This design was run with a modified .lib file in place of the original IHP SG13G2 PDK's. Gate delays, capacitances and power were changed (see the excerpt below), so these are not the results of the original IHP SG13G2. The PDK's .lef, .gds and wire RC files are unchanged.

`config.mk`:
```
export PLATFORM = ihp-sg13g2
export DESIGN_NAME = fifo_pair_packer_flat
export DESIGN_NICKNAME = d
export VERILOG_FILES = /design/src/rtl/fifo_pair_packer_pkg.sv /design/src/rtl/fifo_pair_packer_if.sv /design/src/rtl/fifo_pair_packer_timeout_ctr.sv /design/src/rtl/fifo_pair_packer.sv /design/src/flat_wrapper.sv
export SDC_FILE = /design/constraint.sdc
export NUM_CORES = 1
export LEC_CHECK = 0
export BUFFER_PORTS_ARGS = -buffer_cell sg13g2_buf_1
export CAP_MARGIN = 20
export CORE_ASPECT_RATIO = 1.2
export CORE_MARGIN = 20
export CORE_UTILIZATION = 49
export DETAILED_ROUTE_END_ITERATION = 12
export GPL_ROUTABILITY_DRIVEN = 0
export GPL_TIMING_DRIVEN = 0
export HOLD_SLACK_MARGIN = 0.12
export LIB_FILES = /design/modified/sg13g2_stdcell_typ_1p20V_25C.lib
export PLACE_DENSITY = 0.87
export SLEW_MARGIN = 0
export SYNTH_ARGS = -nofsm -noshare
export SYNTH_HDL_FRONTEND = slang
export SYNTH_SLANG_ARGS = --single-unit
```
`constraint.sdc`:
```
create_clock -name Clk -period 0.9 [get_ports Clk]
set_input_delay 0 -clock Clk [delete_from_list [all_inputs] [get_ports Clk]]
set_output_delay 0 -clock Clk [all_outputs]
set_load 0.01 [all_outputs]
```
`src/rtl/fifo_pair_packer_pkg.sv`:
```
// Shared types and default constants for the pair packer.
package fifo_pair_packer_pkg;

    typedef enum logic {IDLE, HALF} state_e;

    localparam int                        DEF_DATA_WIDTH     = 65;
    localparam logic [DEF_DATA_WIDTH-1:0] DEF_PAD_WORD       = '1;
    localparam int                        DEF_CNT_WIDTH      = 16;
    localparam int                        DEF_TIMEOUT_CYCLES = 64;

endpackage

```
`src/rtl/fifo_pair_packer_if.sv`:
```
// Producer/FIFO-facing bus of the pair packer; master drives words and back-pressure.
interface fifo_pair_packer_if
    import fifo_pair_packer_pkg::*;
#(
    parameter int DATA_WIDTH = DEF_DATA_WIDTH,
    parameter int CNT_WIDTH  = DEF_CNT_WIDTH
);
    logic [DATA_WIDTH-1:0] In_data;
    logic                  In_valid;
    logic                  In_ready;
    logic                  Flush_in;
    logic                  Full_in;
    logic [DATA_WIDTH-1:0] Data_out_1;
    logic [DATA_WIDTH-1:0] Data_out_2;
    logic                  WriteEn_out_2;
    logic [CNT_WIDTH-1:0]  Pair_count_out;
    logic [CNT_WIDTH-1:0]  Pad_count_out;

    modport master (
        output In_data, In_valid, Flush_in, Full_in,
        input  In_ready, Data_out_1, Data_out_2, WriteEn_out_2, Pair_count_out, Pad_count_out
    );

    modport slave (
        input  In_data, In_valid, Flush_in, Full_in,
        output In_ready, Data_out_1, Data_out_2, WriteEn_out_2, Pair_count_out, Pad_count_out
    );
endinterface

```
`src/rtl/fifo_pair_packer_timeout_ctr.sv`:
```
// Idle-cycle counter for a held odd word; pulses expire on the TIMEOUT_CYCLES-th idle cycle.
module pair_timeout_ctr
    import fifo_pair_packer_pkg::*;
#(
    parameter int TIMEOUT_CYCLES = DEF_TIMEOUT_CYCLES
) (
    input  logic Clk,
    input  logic Rst_n,
    input  logic en,
    input  logic clr,
    output logic expire
);
    localparam int            CW   = $clog2(TIMEOUT_CYCLES) + 1;
    localparam logic [CW-1:0] LAST = CW'(TIMEOUT_CYCLES - 1);

    logic [CW-1:0] cnt_q;

    // Saturates so a long back-pressured wait cannot wrap and re-fire.
    always_ff @(posedge Clk or negedge Rst_n) begin
        if (!Rst_n)                cnt_q <= '0;
        else if (clr)              cnt_q <= '0;
        else if (en && cnt_q != '1) cnt_q <= cnt_q + CW'(1);
    end

    assign expire = en & (cnt_q == LAST);
endmodule

```
`src/rtl/fifo_pair_packer.sv`:
```
// Packs single words into registered pairs for the dual-write FIFO.
// Optional auto-flush of a held odd word: define FIFO_PAIR_PACKER_TIMEOUT_EN.
module fifo_pair_packer
    import fifo_pair_packer_pkg::*;
#(
    parameter int                    DATA_WIDTH = DEF_DATA_WIDTH,
    parameter logic [DATA_WIDTH-1:0] PAD_WORD   = DATA_WIDTH'(DEF_PAD_WORD),
    parameter int                    CNT_WIDTH  = DEF_CNT_WIDTH
`ifdef FIFO_PAIR_PACKER_TIMEOUT_EN
    ,
    parameter int                    TIMEOUT_CYCLES = DEF_TIMEOUT_CYCLES
`endif
) (
    input  logic              Clk,
    input  logic              Rst_n,
    fifo_pair_packer_if.slave bus
);
    state_e                state_q, state_d;
    logic [DATA_WIDTH-1:0] hold_q, d1_q, d2_q, src1;
    logic [CNT_WIDTH-1:0]  pair_cnt_q, pad_cnt_q;
    logic                  we_q, pend_q, pend_d;
    logic                  accept, flush_req, tmo_expire;
    logic                  ld_hold, issue, pad;

    assign bus.In_ready = ~bus.Full_in;
    assign accept       = bus.In_valid & ~bus.Full_in;
    assign flush_req    = bus.Flush_in | tmo_expire;

`ifdef FIFO_PAIR_PACKER_TIMEOUT_EN
    pair_timeout_ctr #(.TIMEOUT_CYCLES(TIMEOUT_CYCLES)) u_tmo (
        .Clk    (Clk),
        .Rst_n  (Rst_n),
        .en     ((state_q == HALF) & ~accept),
        .clr    ((state_q != HALF) | accept),
        .expire (tmo_expire)
    );
`else
    assign tmo_expire = 1'b0;
`endif

    always_ff @(posedge Clk or negedge Rst_n) begin
        if (!Rst_n) state_q <= IDLE;
        else        state_q <= state_d;
    end

    always_comb begin
        state_d = state_q;
        pend_d  = pend_q;
        ld_hold = 1'b0;
        issue   = 1'b0;
        pad     = 1'b0;
        src1    = bus.In_data;
        case (state_q)
            IDLE: begin
                if (accept && flush_req) begin
                    issue = 1'b1;
                    pad   = 1'b1;
                end else if (accept) begin
                    ld_hold = 1'b1;
                    state_d = HALF;
                end
            end
            HALF: begin
                // A completing word always wins over a flush; the pair satisfies it.
                if (accept) begin
                    issue   = 1'b1;
                    src1    = hold_q;
                    pend_d  = 1'b0;
                    state_d = IDLE;
                end else if ((flush_req || pend_q) && !bus.Full_in) begin
                    issue   = 1'b1;
                    pad     = 1'b1;
                    src1    = hold_q;
                    pend_d  = 1'b0;
                    state_d = IDLE;
                end else if (flush_req) begin
                    pend_d = 1'b1;
                end
            end
            default: state_d = IDLE;
        endcase
    end

    always_ff @(posedge Clk or negedge Rst_n) begin
        if (!Rst_n) begin
            hold_q     <= '0;
            d1_q       <= '0;
            d2_q       <= '0;
            we_q       <= 1'b0;
            pend_q     <= 1'b0;
            pair_cnt_q <= '0;
            pad_cnt_q  <= '0;
        end else begin
            we_q   <= issue;
            pend_q <= pend_d;
            if (ld_hold) hold_q <= bus.In_data;
            if (issue) begin
                d1_q       <= src1;
                d2_q       <= pad ? PAD_WORD : bus.In_data;
                pair_cnt_q <= pair_cnt_q + CNT_WIDTH'(1);
                if (pad) pad_cnt_q <= pad_cnt_q + CNT_WIDTH'(1);
            end
        end
    end

    assign bus.Data_out_1     = d1_q;
    assign bus.Data_out_2     = d2_q;
    assign bus.WriteEn_out_2  = we_q;
    assign bus.Pair_count_out = pair_cnt_q;
    assign bus.Pad_count_out  = pad_cnt_q;
endmodule

```
`src/flat_wrapper.sv`:
```
// flat-port wrapper written by rule: the top's interface ports become plain ports
module fifo_pair_packer_flat import fifo_pair_packer_pkg::*;
#(
    parameter int                    DATA_WIDTH = DEF_DATA_WIDTH,
    parameter logic [DATA_WIDTH-1:0] PAD_WORD   = DATA_WIDTH'(DEF_PAD_WORD),
    parameter int                    CNT_WIDTH  = DEF_CNT_WIDTH

)
  (Clk, Rst_n, bus_In_data, bus_In_valid, bus_Flush_in, bus_Full_in, bus_In_ready, bus_Data_out_1, bus_Data_out_2, bus_WriteEn_out_2, bus_Pair_count_out, bus_Pad_count_out);
  fifo_pair_packer_if #(.DATA_WIDTH(DATA_WIDTH), .CNT_WIDTH(CNT_WIDTH)) bus_i ();
  input  logic Clk;
  input  logic Rst_n;
  input wire logic [$bits(bus_i.In_data)-1:0] bus_In_data;
  input wire logic [$bits(bus_i.In_valid)-1:0] bus_In_valid;
  input wire logic [$bits(bus_i.Flush_in)-1:0] bus_Flush_in;
  input wire logic [$bits(bus_i.Full_in)-1:0] bus_Full_in;
  output wire logic [$bits(bus_i.In_ready)-1:0] bus_In_ready;
  output wire logic [$bits(bus_i.Data_out_1)-1:0] bus_Data_out_1;
  output wire logic [$bits(bus_i.Data_out_2)-1:0] bus_Data_out_2;
  output wire logic [$bits(bus_i.WriteEn_out_2)-1:0] bus_WriteEn_out_2;
  output wire logic [$bits(bus_i.Pair_count_out)-1:0] bus_Pair_count_out;
  output wire logic [$bits(bus_i.Pad_count_out)-1:0] bus_Pad_count_out;
  assign bus_i.In_data = bus_In_data;
  assign bus_i.In_valid = bus_In_valid;
  assign bus_i.Flush_in = bus_Flush_in;
  assign bus_i.Full_in = bus_Full_in;
  assign bus_In_ready = bus_i.In_ready;
  assign bus_Data_out_1 = bus_i.Data_out_1;
  assign bus_Data_out_2 = bus_i.Data_out_2;
  assign bus_WriteEn_out_2 = bus_i.WriteEn_out_2;
  assign bus_Pair_count_out = bus_i.Pair_count_out;
  assign bus_Pad_count_out = bus_i.Pad_count_out;
  fifo_pair_packer #(.DATA_WIDTH(DATA_WIDTH), .PAD_WORD(PAD_WORD), .CNT_WIDTH(CNT_WIDTH)) u_core (.Clk(Clk), .Rst_n(Rst_n), .bus(bus_i));
endmodule
```
`ihp-sg13g2_excerpts/config.mk`:
```
# Some lines of ihp-sg13g2/config.mk
# The design's config.mk overrides what is set with ?=.
export DONT_USE_CELLS += \
sg13g2_lgcp_1 \
sg13g2_sighold \
sg13g2_slgcp_1 \
sg13g2_dfrbp_2
export IO_PLACER_V ?= Metal2
export IO_PLACER_H ?= Metal3
export MIN_ROUTING_LAYER    ?= Metal2
export MAX_ROUTING_LAYER    ?= Metal5
```
`ihp-sg13g2_excerpts/tech.lef`:
```
# Some lines of ihp-sg13g2/lef/sg13g2_tech.lef
LAYER Metal1
  TYPE ROUTING ;
  DIRECTION HORIZONTAL ;
  PITCH 0.42 ;
  WIDTH 0.16 ;
END Metal1
LAYER Metal2
  TYPE ROUTING ;
  DIRECTION VERTICAL ;
  PITCH 0.48 ;
  WIDTH 0.20 ;
END Metal2
LAYER Metal3
  TYPE ROUTING ;
  DIRECTION HORIZONTAL ;
  PITCH 0.42 ;
  WIDTH 0.20 ;
END Metal3
LAYER Metal4
  TYPE ROUTING ;
  DIRECTION VERTICAL ;
  PITCH 0.48 ;
  WIDTH 0.20 ;
END Metal4
LAYER Metal5
  TYPE ROUTING ;
  DIRECTION HORIZONTAL ;
  PITCH 0.42 ;
  WIDTH 0.20 ;
END Metal5
# Some lines of ihp-sg13g2/lef/sg13g2_stdcell.lef
SITE CoreSite
  CLASS CORE ;
  SIZE 0.48 BY 3.78 ;
END CoreSite
```
`ihp-sg13g2_excerpts/setRC.tcl`:
```
# Some lines of ihp-sg13g2/setRC.tcl
# kohm/um and pF/um, for estimates until the routed wires are extracted.
set_layer_rc -layer Metal2 -resistance 2.53519E-03 -capacitance 1.69121E-04
set_layer_rc -layer Metal3 -resistance 1.54329E-03 -capacitance 1.82832E-04
set_layer_rc -layer Metal4 -resistance 6.31424E-04 -capacitance 1.66454E-04
set_layer_rc -layer Metal5 -resistance 6.84051E-04 -capacitance 8.57431E-05
set_wire_rc -signal -resistance 2.07259E-03 -capacitance 1.73072E-04
set_wire_rc -clock -resistance 2.48603E-03 -capacitance 1.44812E-04
```
`ihp-sg13g2_excerpts/modified/cells.lib`:
```
/* modified .lib: these are not the original PDK's values */
/* Excerpt of the modified library that the flow read. It holds, for a selection of cell families,
   the type with the most instances after synthesis of run 1. It also covers part of the worst setup
   path after layout of run 1. Some of that path's arcs have their delay table, with only the index
   points near the path's slews and loads. Of an arc's conditions, only those that set its delay on
   the path are kept. Further tables are examples, with their first few index points only.
   Everything else is left out. */
/* /design/modified/sg13g2_stdcell_typ_1p20V_25C.lib (modified) */
library (sg13g2_stdcell_typ_1p20V_25C) {
  delay_model : table_lookup;
  capacitive_load_unit (1,pf);
  leakage_power_unit : "1pW";
  time_unit : "1ns";
  voltage_unit : "1V";
  nom_voltage : 1.2;
  power_lut_template (POWER_7x7ds1) {
    variable_1 : input_transition_time;
    variable_2 : total_output_net_capacitance;
  }
  lu_table_template (TIMING_DELAY_7x7ds1) {
    variable_1 : input_net_transition;
    variable_2 : total_output_net_capacitance;
  }
  power_lut_template (passive_POWER_7x1ds1) {
    variable_1 : input_transition_time;
  }
  cell (sg13g2_a21oi_1) {
    area : 9.072;
    cell_leakage_power : 108.753;
    pin (Y) {
      direction : "output";
      function : "!((A1*A2)+B1)";
    }
    pin (A1) {
      direction : "input";
      capacitance : 0.0022303;
      rise_capacitance : 0.00220958;
      fall_capacitance : 0.00225102;
    }
    pin (A2) {
      direction : "input";
      capacitance : 0.00225662;
      rise_capacitance : 0.00229091;
      fall_capacitance : 0.00222234;
    }
    pin (B1) {
      direction : "input";
      capacitance : 0.00212993;
      rise_capacitance : 0.00218211;
      fall_capacitance : 0.00207776;
    }
  }
  cell (sg13g2_a22oi_1) {
    area : 10.8486;
    pin (Y) {
      direction : "output";
      function : "!((A1*A2)+(B1*B2))";
      timing () {
        related_pin : "B1";
        timing_sense : negative_unate;
        timing_type : combinational;
        when : "(A1 * !A2)";
        cell_fall (TIMING_DELAY_7x7ds1) {
          index_1 ("0.0186, 0.0966");
          index_2 ("0.001, 0.0234, 0.039");
          values ( \
            "0.0361463, 0.121921, 0.180727", \
            "0.059868, 0.156193, 0.215684" \
          );
        }
      }
    }
    pin (A1) {
      direction : "input";
      capacitance : 0.00229667;
      rise_capacitance : 0.00227962;
      fall_capacitance : 0.00231372;
    }
    pin (A2) {
      direction : "input";
      capacitance : 0.00229081;
      rise_capacitance : 0.00232882;
      fall_capacitance : 0.0022528;
    }
    pin (B1) {
      direction : "input";
      capacitance : 0.00224802;
      rise_capacitance : 0.00234954;
      fall_capacitance : 0.00214652;
    }
    pin (B2) {
      direction : "input";
      capacitance : 0.00223139;
      rise_capacitance : 0.0022783;
      fall_capacitance : 0.00218448;
    }
  }
  cell (sg13g2_and2_1) {
    area : 9.072;
    cell_leakage_power : 103.208;
    pin (X) {
      direction : "output";
      function : "(A*B)";
      timing () {
        related_pin : "A";
        timing_sense : positive_unate;
        timing_type : combinational;
        cell_rise (TIMING_DELAY_7x7ds1) {
          index_1 ("0.0186, 0.0966");
          index_2 ("0.001, 0.0234");
          values ( \
            "0.0457453, 0.0932066", \
            "0.0679562, 0.116089" \
          );
        }
      }
    }
    pin (A) {
      direction : "input";
      capacitance : 0.00188149;
      rise_capacitance : 0.00188283;
      fall_capacitance : 0.00188015;
    }
    pin (B) {
      direction : "input";
      capacitance : 0.00187673;
      rise_capacitance : 0.00191623;
      fall_capacitance : 0.00183723;
    }
  }
  cell (sg13g2_buf_1) {
    area : 7.2576;
    cell_leakage_power : 72.8092;
    pin (X) {
      direction : "output";
      function : "A";
    }
    pin (A) {
      direction : "input";
      capacitance : 0.00185598;
      rise_capacitance : 0.00188004;
      fall_capacitance : 0.00183192;
    }
  }
  cell (sg13g2_buf_2) {
    area : 9.072;
    pin (X) {
      direction : "output";
      function : "A";
      timing () {
        related_pin : "A";
        timing_sense : positive_unate;
        timing_type : combinational;
        cell_fall (TIMING_DELAY_7x7ds1) {
          index_1 ("0.0186, 0.0966");
          index_2 ("0.001, 0.0468");
          values ( \
            "0.040902, 0.0821206", \
            "0.0652102, 0.1073" \
          );
        }
      }
    }
    pin (A) {
      direction : "input";
      capacitance : 0.00214779;
      rise_capacitance : 0.00218366;
      fall_capacitance : 0.00211193;
    }
  }
  cell (sg13g2_buf_8) {
    area : 23.5872;
    pin (X) {
      direction : "output";
      function : "A";
      timing () {
        related_pin : "A";
        timing_sense : positive_unate;
        timing_type : combinational;
        cell_rise (TIMING_DELAY_7x7ds1) {
          index_1 ("0.0186, 0.0966");
          index_2 ("0.001, 0.1872");
          values ( \
            "0.0374332, 0.0862364", \
            "0.0627646, 0.112356" \
          );
        }
      }
    }
    pin (A) {
      direction : "input";
      capacitance : 0.00702394;
      rise_capacitance : 0.00714126;
      fall_capacitance : 0.00690663;
    }
  }
  cell (sg13g2_dfrbpq_1) {
    area : 48.9888;
    cell_leakage_power : 367.572;
    pin (Q) {
      direction : "output";
      function : "IQ";
      timing () {
        related_pin : "CLK";
        timing_sense : non_unate;
        timing_type : rising_edge;
        cell_rise (TIMING_DELAY_7x7ds1) {
          index_1 ("0.0186, 0.0966");
          index_2 ("0.001, 0.0234");
          values ( \
            "0.200079, 0.283592", \
            "0.24817, 0.332419" \
          );
        }
      }
    }
    pin (CLK) {
      direction : "input";
      capacitance : 0.00207726;
      rise_capacitance : 0.00222701;
      fall_capacitance : 0.00190255;
      internal_power () {
        rise_power (passive_POWER_7x1ds1) {
          index_1 ("0.0186, 0.0966, 0.174");
          values ( \
            "0.0101631, 0.00980766, 0.00983195" \
          );
        }
      }
    }
    pin (D) {
      direction : "input";
      capacitance : 0.00106471;
      rise_capacitance : 0.00105715;
      fall_capacitance : 0.00107229;
    }
    pin (RESET_B) {
      direction : "input";
      capacitance : 0.00381499;
      rise_capacitance : 0.00382244;
      fall_capacitance : 0.00380879;
    }
    ff (IQ,IQN) {
      clear : "RESET_B'";
      clocked_on : "CLK";
      next_state : "D";
    }
  }
  cell (sg13g2_inv_1) {
    area : 5.4432;
    cell_leakage_power : 29.6115;
    pin (Y) {
      direction : "output";
      function : "!(A)";
      timing () {
        related_pin : "A";
        timing_sense : negative_unate;
        timing_type : combinational;
        cell_rise (TIMING_DELAY_7x7ds1) {
          index_1 ("0.0186, 0.0966, 0.174");
          index_2 ("0.001, 0.0234, 0.039");
          values ( \
            "0.0201534, 0.083199, 0.125574", \
            "0.0390367, 0.124831, 0.168895", \
            "0.0484701, 0.157809, 0.207012" \
          );
        }
      }
    }
    pin (A) {
      direction : "input";
      capacitance : 0.00249468;
      rise_capacitance : 0.0025397;
      fall_capacitance : 0.00244967;
    }
  }
  cell (sg13g2_mux2_1) {
    area : 18.144;
    cell_leakage_power : 224.168;
    pin (X) {
      direction : "output";
      function : "(!S*A0)+(S*A1)";
      timing () {
        related_pin : "A0";
        timing_sense : positive_unate;
        timing_type : combinational;
        cell_rise (TIMING_DELAY_7x7ds1) {
          index_1 ("0.0186, 0.0966, 0.174");
          index_2 ("0.001, 0.0234, 0.039");
          values ( \
            "0.0692086, 0.131073, 0.169959", \
            "0.100319, 0.162475, 0.201445", \
            "0.121489, 0.184428, 0.223523" \
          );
        }
      }
      internal_power () {
        related_pin : "S";
        rise_power (POWER_7x7ds1) {
          index_1 ("0.0186, 0.0966");
          index_2 ("0.001, 0.0234");
          values ( \
            "0.00471992, 0.00491783", \
            "0.00467242, 0.0048603" \
          );
        }
      }
    }
    pin (A0) {
      direction : "input";
      capacitance : 0.00211322;
      rise_capacitance : 0.00214549;
      fall_capacitance : 0.00208094;
    }
    pin (A1) {
      direction : "input";
      capacitance : 0.0021923;
      rise_capacitance : 0.00222444;
      fall_capacitance : 0.00216016;
    }
    pin (S) {
      direction : "input";
      capacitance : 0.00383824;
      rise_capacitance : 0.00387341;
      fall_capacitance : 0.00380306;
    }
  }
  cell (sg13g2_nand2_1) {
    area : 7.2576;
    cell_leakage_power : 48.7474;
    pin (Y) {
      direction : "output";
      function : "!(A*B)";
      timing () {
        related_pin : "A";
        timing_sense : negative_unate;
        timing_type : combinational;
        cell_rise (TIMING_DELAY_7x7ds1) {
          index_1 ("0.0186, 0.0966, 0.174");
          index_2 ("0.001, 0.0234");
          values ( \
            "0.0161298, 0.0616708", \
            "0.031031, 0.0919542", \
            "0.0384673, 0.115949" \
          );
        }
      }
    }
    pin (A) {
      direction : "input";
      capacitance : 0.00277049;
      rise_capacitance : 0.00281053;
      fall_capacitance : 0.00273045;
    }
    pin (B) {
      direction : "input";
      capacitance : 0.002859;
      rise_capacitance : 0.00297219;
      fall_capacitance : 0.00274579;
    }
  }
  cell (sg13g2_nor2_1) {
    area : 7.2576;
    cell_leakage_power : 65.5096;
    pin (Y) {
      direction : "output";
      function : "!(A+B)";
      internal_power () {
        related_pin : "B";
        rise_power (POWER_7x7ds1) {
          index_1 ("0.0186, 0.0966, 0.174");
          index_2 ("0.001, 0.0234, 0.039");
          values ( \
            "0.00133116, 0.00158014, 0.00158163", \
            "0.00128145, 0.00142919, 0.00145036", \
            "0.00137328, 0.00141601, 0.00142736" \
          );
        }
      }
    }
    pin (A) {
      direction : "input";
      capacitance : 0.00209807;
      rise_capacitance : 0.0020784;
      fall_capacitance : 0.00211773;
    }
    pin (B) {
      direction : "input";
      capacitance : 0.00201415;
      rise_capacitance : 0.00206501;
      fall_capacitance : 0.00196328;
    }
  }
  cell (sg13g2_nor4_2) {
    area : 21.7728;
    pin (Y) {
      direction : "output";
      function : "!(A+B+C+D)";
      timing () {
        related_pin : "D";
        timing_sense : negative_unate;
        timing_type : combinational;
        cell_rise (TIMING_DELAY_7x7ds1) {
          index_1 ("0.0186, 0.0966");
          index_2 ("0.001, 0.0468");
          values ( \
            "0.0635112, 0.346712", \
            "0.0882679, 0.372842" \
          );
        }
      }
    }
    pin (A) {
      direction : "input";
      capacitance : 0.00397363;
      rise_capacitance : 0.00392772;
      fall_capacitance : 0.00401953;
    }
    pin (B) {
      direction : "input";
      capacitance : 0.00394484;
      rise_capacitance : 0.00393287;
      fall_capacitance : 0.0039568;
    }
    pin (C) {
      direction : "input";
      capacitance : 0.00391372;
      rise_capacitance : 0.0039331;
      fall_capacitance : 0.00389434;
    }
    pin (D) {
      direction : "input";
      capacitance : 0.00381844;
      rise_capacitance : 0.00394589;
      fall_capacitance : 0.00369099;
    }
  }
  cell (sg13g2_o21ai_1) {
    area : 9.072;
    cell_leakage_power : 100.046;
    pin (Y) {
      direction : "output";
      function : "!((A1+A2)*B1)";
      timing () {
        related_pin : "A1";
        timing_sense : negative_unate;
        timing_type : combinational;
        cell_rise (TIMING_DELAY_7x7ds1) {
          index_1 ("0.0186, 0.0966, 0.174");
          index_2 ("0.001, 0.0234");
          values ( \
            "0.0494627, 0.165484", \
            "0.0705577, 0.189464", \
            "0.0842742, 0.209986" \
          );
        }
      }
    }
    pin (A1) {
      direction : "input";
      capacitance : 0.00249495;
      rise_capacitance : 0.00256349;
      fall_capacitance : 0.0024264;
    }
    pin (A2) {
      direction : "input";
      capacitance : 0.00247204;
      rise_capacitance : 0.00261038;
      fall_capacitance : 0.00233371;
    }
    pin (B1) {
      direction : "input";
      capacitance : 0.00237513;
      rise_capacitance : 0.00244172;
      fall_capacitance : 0.00230853;
    }
  }
  cell (sg13g2_or3_1) {
    area : 12.7008;
    cell_leakage_power : 81.6884;
    pin (X) {
      direction : "output";
      function : "(A+B+C)";
      timing () {
        related_pin : "A";
        timing_sense : positive_unate;
        timing_type : combinational;
        cell_rise (TIMING_DELAY_7x7ds1) {
          index_1 ("0.0186, 0.0966");
          index_2 ("0.001, 0.0234, 0.039");
          values ( \
            "0.0561641, 0.115011, 0.153039", \
            "0.0917345, 0.150925, 0.188918" \
          );
        }
      }
    }
    pin (A) {
      direction : "input";
      capacitance : 0.00176408;
      rise_capacitance : 0.00177127;
      fall_capacitance : 0.00175689;
    }
    pin (B) {
      direction : "input";
      capacitance : 0.00171879;
      rise_capacitance : 0.00174378;
      fall_capacitance : 0.0016938;
    }
    pin (C) {
      direction : "input";
      capacitance : 0.00163409;
      rise_capacitance : 0.00169959;
      fall_capacitance : 0.00156861;
    }
  }
  cell (sg13g2_xnor2_1) {
    area : 14.5152;
    cell_leakage_power : 157.761;
    pin (Y) {
      direction : "output";
      function : "!(A^B)";
    }
    pin (A) {
      direction : "input";
      capacitance : 0.004385;
      rise_capacitance : 0.00441088;
      fall_capacitance : 0.00435911;
    }
    pin (B) {
      direction : "input";
      capacitance : 0.00396888;
      rise_capacitance : 0.0039855;
      fall_capacitance : 0.00395227;
    }
  }
  cell (sg13g2_xor2_1) {
    area : 14.5152;
    pin (X) {
      direction : "output";
      function : "(A^B)";
      timing () {
        related_pin : "B";
        timing_sense : positive_unate;
        timing_type : combinational;
        when : "!A";
        cell_rise (TIMING_DELAY_7x7ds1) {
          index_1 ("0.0966, 0.174, 0.3294");
          index_2 ("0.001, 0.0234, 0.039");
          values ( \
            "0.135905, 0.30315, 0.417868", \
            "0.163159, 0.330501, 0.445204", \
            "0.203397, 0.37115, 0.486127" \
          );
        }
      }
    }
    pin (A) {
      direction : "input";
      capacitance : 0.00448131;
      rise_capacitance : 0.00453465;
      fall_capacitance : 0.00442797;
    }
    pin (B) {
      direction : "input";
      capacitance : 0.00400578;
      rise_capacitance : 0.00406908;
      fall_capacitance : 0.00394247;
    }
  }
}
```
(results with the modified .lib)
; ---- Yosys cells after proc, flatten, opt, wreduce, memory -nomap -nowiden
; Cells that the tools add are included.
; Widths: inputs -> output; s select.
[totals]
out_inout_bits = 164
inputBits = 70
wordCells = 39
reg_bits = 230
[op_classes]
bitwise = 3
n_mux = 19
n_reduce_logical = 7
add_sub_neg = 2
[op_table]
columns = cell, n
row1 = $mux 65, 4
row2 = $add 16x1->16 const B, 2
row3 = $mux 1, 12
row4 = $pmux 1 s2, 3
row5 = $reduce_and 2->1, 2
row6 = $reduce_bool 3->1, 1
row7 = $logic_and 1x1->1, 2
row8 = $not 1->1, 2
row9 = $and 1x1->1, 1
row10 = $logic_not 1->1, 1
row11 = $logic_or 1x1->1, 1

; ---- Longest topological paths before layout
; Gate-level depths: netlist of run 1.
[logic_depth]
depth_word = 6
mapped_depth = 8
depth_no_buf = 4

; ---- Worst setup path before layout of run 1
; Ideal clock, no wire load.
[synth_timing]
path_kind = reg-to-reg
start = register u_core.pad_cnt_q[6], in the netlist u_core.bus.Pad_count_out[6]
end = register u_core.pad_cnt_q[14], in the netlist u_core.bus.Pad_count_out[14]
arrival_ns = 0.821
path_slack_ns = -0.084
stages_incl_launch_ff = 6
setup_time_ns = 0.163
required_ns = 0.737
synth_period_minus_slack_ns = 0.984
path_buffers = 1
cell_sequence = dfrbpq_1 > and3_1 > buf_8 > nand4_1 > nor4_2 > xor2_1
[synth_between]
elab_chain_len = 1
[synth_rtl]
columns = element, line
row1 = from (decl), fifo_pair_packer.sv:20  ; logic [CNT_WIDTH-1:0] pair_cnt_q, pad_cnt_q;
row2 = from (signal assigned), fifo_pair_packer.sv:101  ; if (pad) pad_cnt_q <= pad_cnt_q + CNT_WIDTH'(1);
row3 = $add 16x1->16, fifo_pair_packer.sv:101
; No other way between the ends.
; A chain may end at the register's enable or synchronous reset.

; ---- Worst setup path after layout of run 1
[layout_timing]
start = register u_core.state_q
end = register u_core.pad_cnt_q[4], in the netlist u_core.bus.Pad_count_out[4]
[layout_between]
elab_chain_len = 3
word_cells_on_any_way = 4
classes_between = 2 x mux / 1 x bitwise / 1 x reduce/logical
[layout_rtl]
columns = element, line
row1 = from (decl), fifo_pair_packer.sv:18  ; state_e state_q, state_d;
row2 = from (signal assigned), fifo_pair_packer.sv:43  ; else state_q <= state_d;
row3 = $not 1->1, fifo_pair_packer.sv:53  ; case (state_q)
row4 = $pmux 1 s2, fifo_pair_packer.sv:53
row5 = $reduce_and 2->1 (no line) (*), -
; Mark *: on every way between the ends. The rest lies on a longest branch, timed or not.

; ---- Cells and area after synthesis of run 1, for the excerpt's cell types
[synth_cell_usage]
columns = cell_type, n, area_um2
row1 = dfrbpq_1, 230, 11267.4
row2 = nor2_1, 200, 1451.5
row3 = nand2_1, 76, 551.6
row4 = and2_1, 71, 644.1
row5 = a21oi_1, 68, 616.9
row6 = o21ai_1, 67, 607.8
row7 = mux2_1, 66, 1197.5
row8 = buf_1, 39, 283.0
row9 = buf_2, 19, 172.4
row10 = xnor2_1, 18, 261.3
row11 = xor2_1, 14, 203.2
row12 = inv_1, 11, 59.9
row13 = buf_8, 3, 70.8
row14 = nor4_2, 3, 65.3
row15 = or3_1, 1, 12.7
row16 = a22oi_1, 1, 10.8
row17 = other types (13), 54, 577.0
row18 = all cells, 941, 18053.2

; ---- Slew, load and delay along the final worst setup path of run 1
; Extracted parasitics: loads include the wires, and delays are computed at the effective capacitance, not at the whole load.
[layout_launch]
path_kind = reg-to-reg
launch_clk_at_ns = 0.1728
[layout_arcs]
columns = cell_type, arc, edge_in_out, input_wire_delay_ns, input_slew_ns, load_pF, cell_delay_ns, t_out_ns
row1 = dfrbpq_1, CLK -> Q, rise -> rise, 0.0000, 0.0162, 0.0099, 0.2317, 0.4045
row2 = buf_8, A -> X, rise -> rise, 0.0001, 0.0636, 0.0347, 0.0608, 0.4654
row3 = nor2b_2, B_N -> Y, rise -> rise, 0.0006, 0.0212, 0.0041, 0.0908, 0.5568
row4 = a22oi_1, B1 -> Y, rise -> fall, 0.0000, 0.0395, 0.0074, 0.0679, 0.6247
row5 = buf_2, A -> X, fall -> fall, 0.0001, 0.0640, 0.0198, 0.0721, 0.6969
row6 = buf_8, A -> X, fall -> fall, 0.0002, 0.0289, 0.0305, 0.0523, 0.7494
row7 = nor4_2, D -> Y, fall -> rise, 0.0003, 0.0178, 0.0123, 0.1328, 0.8826
row8 = xor2_1, B -> X, rise -> rise, 0.0002, 0.1625, 0.0091, 0.2198, 1.1026
[layout_path_end]
arrival_ns = 1.1028
required_ns = 0.8874
path_slack_ns = -0.2154

(results with the modified .lib)
==> results of run 1 <==
-- synth_stat cells --
cell,number
a21oi_1,68
a221oi_1,1
a22oi_1,1
and2_1,71
and3_1,2
buf_1,39
buf_2,19
buf_4,7
buf_8,3
dfrbpq_1,230
inv_1,11
inv_2,1
mux2_1,66
nand2_1,76
nand2b_1,1
nand3_1,8
nand3b_1,1
nand4_1,13
nor2_1,200
nor2b_1,1
nor2b_2,1
nor3_1,13
nor4_1,4
nor4_2,3
o21ai_1,67
or2_1,1
or3_1,1
xnor2_1,18
xor2_1,14
-- cell families after synthesis --
group	Yosys count
XOR/XNOR	32
flip-flops	230
AND/OR/NAND/NOR	396
AO/OA/AOI/OAI	137
buffers and inverters	80
multiplexers	66
-- area by class of cell --
| type | instances | area (µm²) |
|---|---|---|
| flip-flops and latches | 230 | 11300 |
| fillers | 1263 | 8680 |
| multi-input cells | 631 | 6680 |
| repair buffers | 480 | 5980 |
| clock buffers | 41 | 1660 |
| plain buffers | 61 | 1280 |
| inverters | 12 | 78.0 |
| clock inverters | 1 | 7.26 |
-- per-stage QoR --
step,total power [µW],TNS [ps],utilization (%)
floorplan,18000,-193,-
global placement,19700,-557890,55.4
detailed placement,19900,-41600,57.3
CTS,26200,-4870,69.8
global route,28100,-22060,75.7
finish,27100,-13490,75.7
-- flip-flops by register name (all words and copies together), names as in the netlist --
register                   flops
u_core.bus.Data_out_1         65
u_core.bus.Data_out_2         65
u_core.hold_q                 65
u_core.bus.Pad_count_out      16
u_core.bus.Pair_count_out     16
u_core.bus.WriteEn_out_2       1
u_core.pend_q                  1
u_core.state_q                 1
-- critical path, cell delays in order, from the launching register on --
cell and delay, ps:
dfrbpq_1 230, buf_8 60, nor2b_2 90, a22oi_1 70, buf_2 70, buf_8 50
nor4_2 130, xor2_1 220
-- power groups by stage --
stage	sequential, µW	combinational [µW]	clock (µW)
detailed placement	16400	3470	0
finish	16600	4670	5830
CTS	16400	4030	5760
global placement	16500	3190	0
global route	16700	5150	6190
floorplan	16600	1370	0
-- timing repair --
item | CTS | global route
hold buffers | 70 | 0
hold endpoints to repair | 199 | 0
setup buffers | 35 | 52
resized for setup | 218 | 223
pin swaps | 61 | 72
setup endpoints to repair | 218 | 205
-- metal layers --
metal / routed length (µm) / global-route usage [%] / vias to the layer above / part of all wire (%)
Metal2: 28300 / 31.4 / 4541 / 54
Metal3: 20100 / 16.5 / 452 / 39
Metal5: 31 / 0 / - / 0.060
Metal4: 3610 / 0.859 / 6 / 6.9
Metal1: - / - / 4316 / -
-- worst paths after layout --
kind / start / end / cells past startpoint
max: u_core.state_q / u_core.bus.Pad_count_out[4] / 7
min: bus_Full_in / u_core.state_q / 5
max reg2reg: u_core.state_q / u_core.bus.Pad_count_out[4] / 7
min reg2reg: u_core.hold_q[31] / u_core.bus.Data_out_1[31] / 2
max in group asynchronous: Rst_n / u_core.bus.Data_out_1[3] / 6
min in group asynchronous: Rst_n / u_core.hold_q[2] / 3
==> results.toml, run 1 <==
[run_status]
outcome = "finished with violations"
violations = "setup timing"

[finish]
final_nets = 1524
n_antenna_cell = 0
most-common-layout-cells = "buf_1 (342), dfrbpq_1 (214), nor2_1 (119)"
design_area_mm2 = 0.0270
drive_above_1_share_pct = 22.9
syn2layout_area_growth_pct = 49.5
instances_no_fill = 1456
mostFrequentLayoutCell = "buf_1"

[global_route]
grt_pass1_vias = 9076
grt_max_degree = 9
grt_pass1_wl_mm = 71.5
grt_overflow = 0
antenna_found_initial = 0
grt_use_total_pct = 11.8

[place]
io_buffers = 231
place_inst = 1268
dp_slack_ps = -335
hpwl_mm = 33.0
placed_area_mm2 = 0.0205

[critical_path]
worstSetupPathType = "register to register"
crit_path_start_kind = "register"
crit_path_max_fanout = 4
crit_arrival_ps = 1100
crit_required_ps = 890
worstSetupEndpointType = "register"
ff2ff_setup_slack_ps = -220

[power_and_ir_drop]
power_leakage_uw = 0.602
ir_drop_mv = 9.35
intPower_uw = 20600
switching_share_pct = 24.0
clkPwrFrac_pct = 21.5
pwr-share-seq_pct = 61.2
power_density_mw_per_mm2 = 1000
comb_power_share_pct = 17.2
switching_power_uw = 6480

[clock_tree]
cts_buffer_depth = 3
cts.sinks = 230
insertion_delay_ps = 180
clk_pin_slew_ps = 20
cts_inserted_buffers = 38
cts_tree = "done"
htree_levels = 3
cts_root_buf = "buf_8"

[synth]
syn_avg_cell_area_um2 = 19.2
synth_area_leaders = "dfrbpq_1 (62%), nor2_1 (8.0%), mux2_1 (6.6%)"
netlist-cell-type-count = 29
synth_compound_area_share_pct = 6.92
synth_area_leader_cell = "dfrbpq_1"
synth_comb_area_leader = "simple AND/OR/NAND/NOR gates"
muxShareOfSynthArea_pct = 6.63
synth_simple_gate_area_share_pct = 17.6
syn_nets = 1011
yosysSeqAreaShare_pct = 62.4
ys_seq_elements = 230
synth_xor_area_share_pct = 2.57
syn_area_mm2 = 0.0181
postSynthCellCount = 941
synth-warning-count = 1
synth_top_area_share_pct = 62.4

[timing]
tightest_slew_ps = 175
fin_crit_sh_pct = 124
setup_violations = 162
setup_ws_ps = -215
fmax_ghz = 0.897
max-slew-margin-rel_pct = 93.0
fin_worst_skew_ps = 6.35
report.final.hold_viol_count = 0
hold_slack_ps = 169
timing.final.max_slew_violations = 0
min_period_ps = 1120
drv_fanout = 0
rsz0062_at_grt = "true"

[routing]
viasPerCell = 6.40
post_drt_wl_per_cell_um = 35.8
first_pass_iters = 5
drt_iter0_markers = 855
drt_wl_total_mm = 52.1
ant_nets = 0
dr_total_vias = 9315
drcViolationCount = 0

[worst_hold_path]
hold_path_class = "primary input to register"

[flow_run]
cap_violations = 0

[floorplan]
coreArea_mm2 = 0.0357
die_h_um = 250
dieWidth_um = 215
row_count = 54
n_tap_cell = 0
initial_core_util_pct = 50.6
boundaryPins = 234
dieArea_mm2 = 0.0539
Note: power is estimated with default switching activity, not from simulation.
==> run 2, diff against run 1 <==
ABC_AREA = 1   (was default)
CORE_MARGIN = 18   (was 20)
(results with the modified .lib)
==> run 2 against run 1 <==
Against the previous run:
- the flow still finishes with violations (setup timing)
- final area shrank 1.7%
- sequential power is essentially flat
- count of clock-buffer cells in the layout is the same
- synthesized cell count grew 3.0%
- global-route usage grew 0.49 points
- clock power shrank 1%
- worst hold slack lost 31 ps
- clock skew shrank 1.5 ps
- combinational power shrank 3%
- wire length shrank 5.5%
==> results.toml, run 2 <==
[run_status]
outcome = "finished with violations"
violations = "setup timing"

[routing]
wl_metal4_mm = 2.92
ant_nets = 0
drt_iter0_markers = 602
drt_wl_total_mm = 49.2
dr_total_vias = 9324
post_drt_wl_per_cell_um = 33.0
drcViolationCount = 0
metal2Wirelength_mm = 26.8
wl_metal3_mm = 19.5
viasPerCell = 6.24
first_pass_iters = 5

[critical_path]
crit_arrival_ps = 1080
cpPeakStageDelay_ps = 250
crit_path_start_kind = "register"
rr_endpoint = "u_core.bus.Pair_count_out[14]"
path_cells = "inv_2 -> nor3_2 -> nand4_1 -> nor2_2 -> nand2_2 -> nor2_2 -> nand2_1 -> nand2_2 -> nand2_2"
worstSetupEndpointType = "register"
crit_path_max_fanout = 4
ff2ff_setup_slack_ps = -150
worst_r2r_path_depth = 9
crit_required_ps = 930
worstSetupPathType = "register to register"
worst_path_max_delay_cell = "dfrbpq_2"
worstReg2RegStart = "u_core.bus.Pair_count_out[8]"
crit_top_cell = "nand2_2"

[place]
io_buffers = 233
dp_slack_ps = -515
hpwl_mm = 33.4

[floorplan]
die_h_um = 246
dieArea_mm2 = 0.0518
dieWidth_um = 211
coreArea_mm2 = 0.0362
row_count = 55
boundaryPins = 234
n_tap_cell = 0
initial_core_util_pct = 49.6

[timing]
rsz0062_at_grt = "true"
setup_ws_ps = -152
min_period_ps = 1050
timing.final.max_slew_violations = 0
drv_fanout = 0
max-slew-margin-rel_pct = 93.7
setup_violations = 170
fin_worst_skew_ps = 4.87
report.final.hold_viol_count = 0
fmax_ghz = 0.950
tightest_slew_ps = 158
fin_crit_sh_pct = 117

[synth]
synth_area_leaders = "dfrbpq_1 (63%), nand3_1 (7.0%), o21ai_1 (7.0%)"
synth_compound_area_share_pct = 7.46
synth-warning-count = 1
post-synth-top-count-cell = "dfrbpq_1"
syn_avg_cell_area_um2 = 18.6
yosysSeqAreaShare_pct = 62.7
syn_nets = 1039
postSynthCellCount = 969
synth_xor_area_share_pct = 1.29
netlist-cell-type-count = 27
muxShareOfSynthArea_pct = 6.46
syn_area_mm2 = 0.0180
synth_common_cells = "dfrbpq_1 (230), nand2_1 (171), nand3_1 (138), o21ai_1 (138), inv_1 (97)"
ys_seq_elements = 230
synthFlopType = "dfrbpq_1"
synth_simple_gate_area_share_pct = 16.2
synth_top_area_share_pct = 62.7
synth_area_leader_cell = "dfrbpq_1"
synth_comb_area_leader = "simple AND/OR/NAND/NOR gates"

[worst_hold_path]
min_to = "bus_In_ready"
hp-start = "bus_Full_in"
hold_path_class = "primary input to output port"
holdPathStages = 3

[finish]
most-common-layout-cells = "buf_1 (347), dfrbpq_1 (220), nand3_1 (138), o21ai_1 (138), nand2_1 (134)"
final_nets = 1562
drive_above_1_share_pct = 17.3
syn2layout_area_growth_pct = 47.4
n_antenna_cell = 0
mostFrequentLayoutCell = "buf_1"

[clock_tree]
htree_levels = 3
clk_pin_slew_ps = 20
cts_root_buf = "buf_8"
cts_buffer_depth = 3
cts_tree = "done"
cts_inserted_buffers = 38
insertion_delay_ps = 170
cts.sinks = 230

[global_route]
grt_use_total_pct = 12.3
grt_max_degree = 9
grt_pass1_wl_mm = 72.8
grt_pass1_vias = 9431
antenna_found_initial = 0
grt_overflow = 0

[flow_run]
cap_violations = 0

[power_and_ir_drop]
power_density_mw_per_mm2 = 1020
ir_drop_mv = 20.2
power_leakage_uw = 0.624
design_power_total_uw = 27100
## run 2: cell count changes after synthesis, sizes merged, moves of 4 or more
cell / delta
nor2: -187
nand3: +130
nor4: -7
xnor2: -4
and2: -71
inv: +89
o21ai: +71
nand2: +98
nand4: -4
buf: -6
nor3: -6
xor2: -12
a21oi: -61
## run 2: cells by family (layout without fill, tap and decap cells)
logic type,after synthesis,count (layout)
AO/OA/AOI/OAI,147,147
buffers and inverters,163,688
AND/OR/NAND/NOR,349,349
XOR/XNOR,16,16
multiplexers,64,64
flip-flops,230,230
## run 2: area by class of cell
cell class / instances / area [µm²]
sequential: 230 / 11300
fill: 1367 / 9710
multi-input combinational: 576 / 5840
timing repair buffer: 490 / 5750
clock buffer: 41 / 1660
buffer: 55 / 1360
inverter: 101 / 610
clock inverter: 1 / 7.26
## run 2: worst max path at each step
| stage | from | endpoint | cells past startpoint |
|---|---|---|---|
| floorplan | u_core.state_q | u_core.bus.Pad_count_out[8] | 9 |
| global placement | Rst_n | u_core.bus.Data_out_2[15] | 1 |
| detailed placement | u_core.pend_q | u_core.bus.Data_out_2[2] | 14 |
| CTS | u_core.pend_q | u_core.bus.Data_out_2[7] | 14 |
| global route | u_core.pend_q | u_core.bus.Pad_count_out[11] | 14 |
| finish | u_core.bus.Pair_count_out[8] | u_core.bus.Pair_count_out[14] | 9 |
## run 2: report_power, final
part	internal, µW	switching, µW
Combinational	1660	2850
Sequential	15900	949
Clock	3130	2630
Total	20700	6430
## run 2: critical path: cells and delay by family (launching register included)
kind,cells,cell delay (ps)
and+or+nand+nor,8,610
DFF,1,250
buffers and inverters,1,50
## run 2: routing by layer
metal / global-route usage [%] / up-vias / share of wire, %
Metal4: 1.33 / 2 / 5.9
Metal3: 17.1 / 370 / 40
Metal2: 32.5 / 4495 / 54
Metal1: - / 4457 / -
Metal5: 0 / - / 0.024
## run 2: what timing repair did
item                                   4_1_cts  5_1_grt
cloned                                       0        0
hold buffers                                66        0
endpoints found under the hold margin      196        0
setup endpoints to repair                  221      213
pin swaps                                   46       48
gates resized for setup                    234      136
setup buffers                               80       35
## run 2: stage by stage
step	setup TNS (ps)	instances	cell area, µm²	hold slack (ps)	utilization, %
after floorplan	-190	969	18000	22.6	-
after global placement	-584210	1202	19700	134	54.4
after detailed placement	-62570	1297	20400	136	56.3
after CTS	-9940	1479	25300	139	69.8
after global routing	-24520	1494	26500	148	73.2
final	-11370	1494	26500	138	73.2
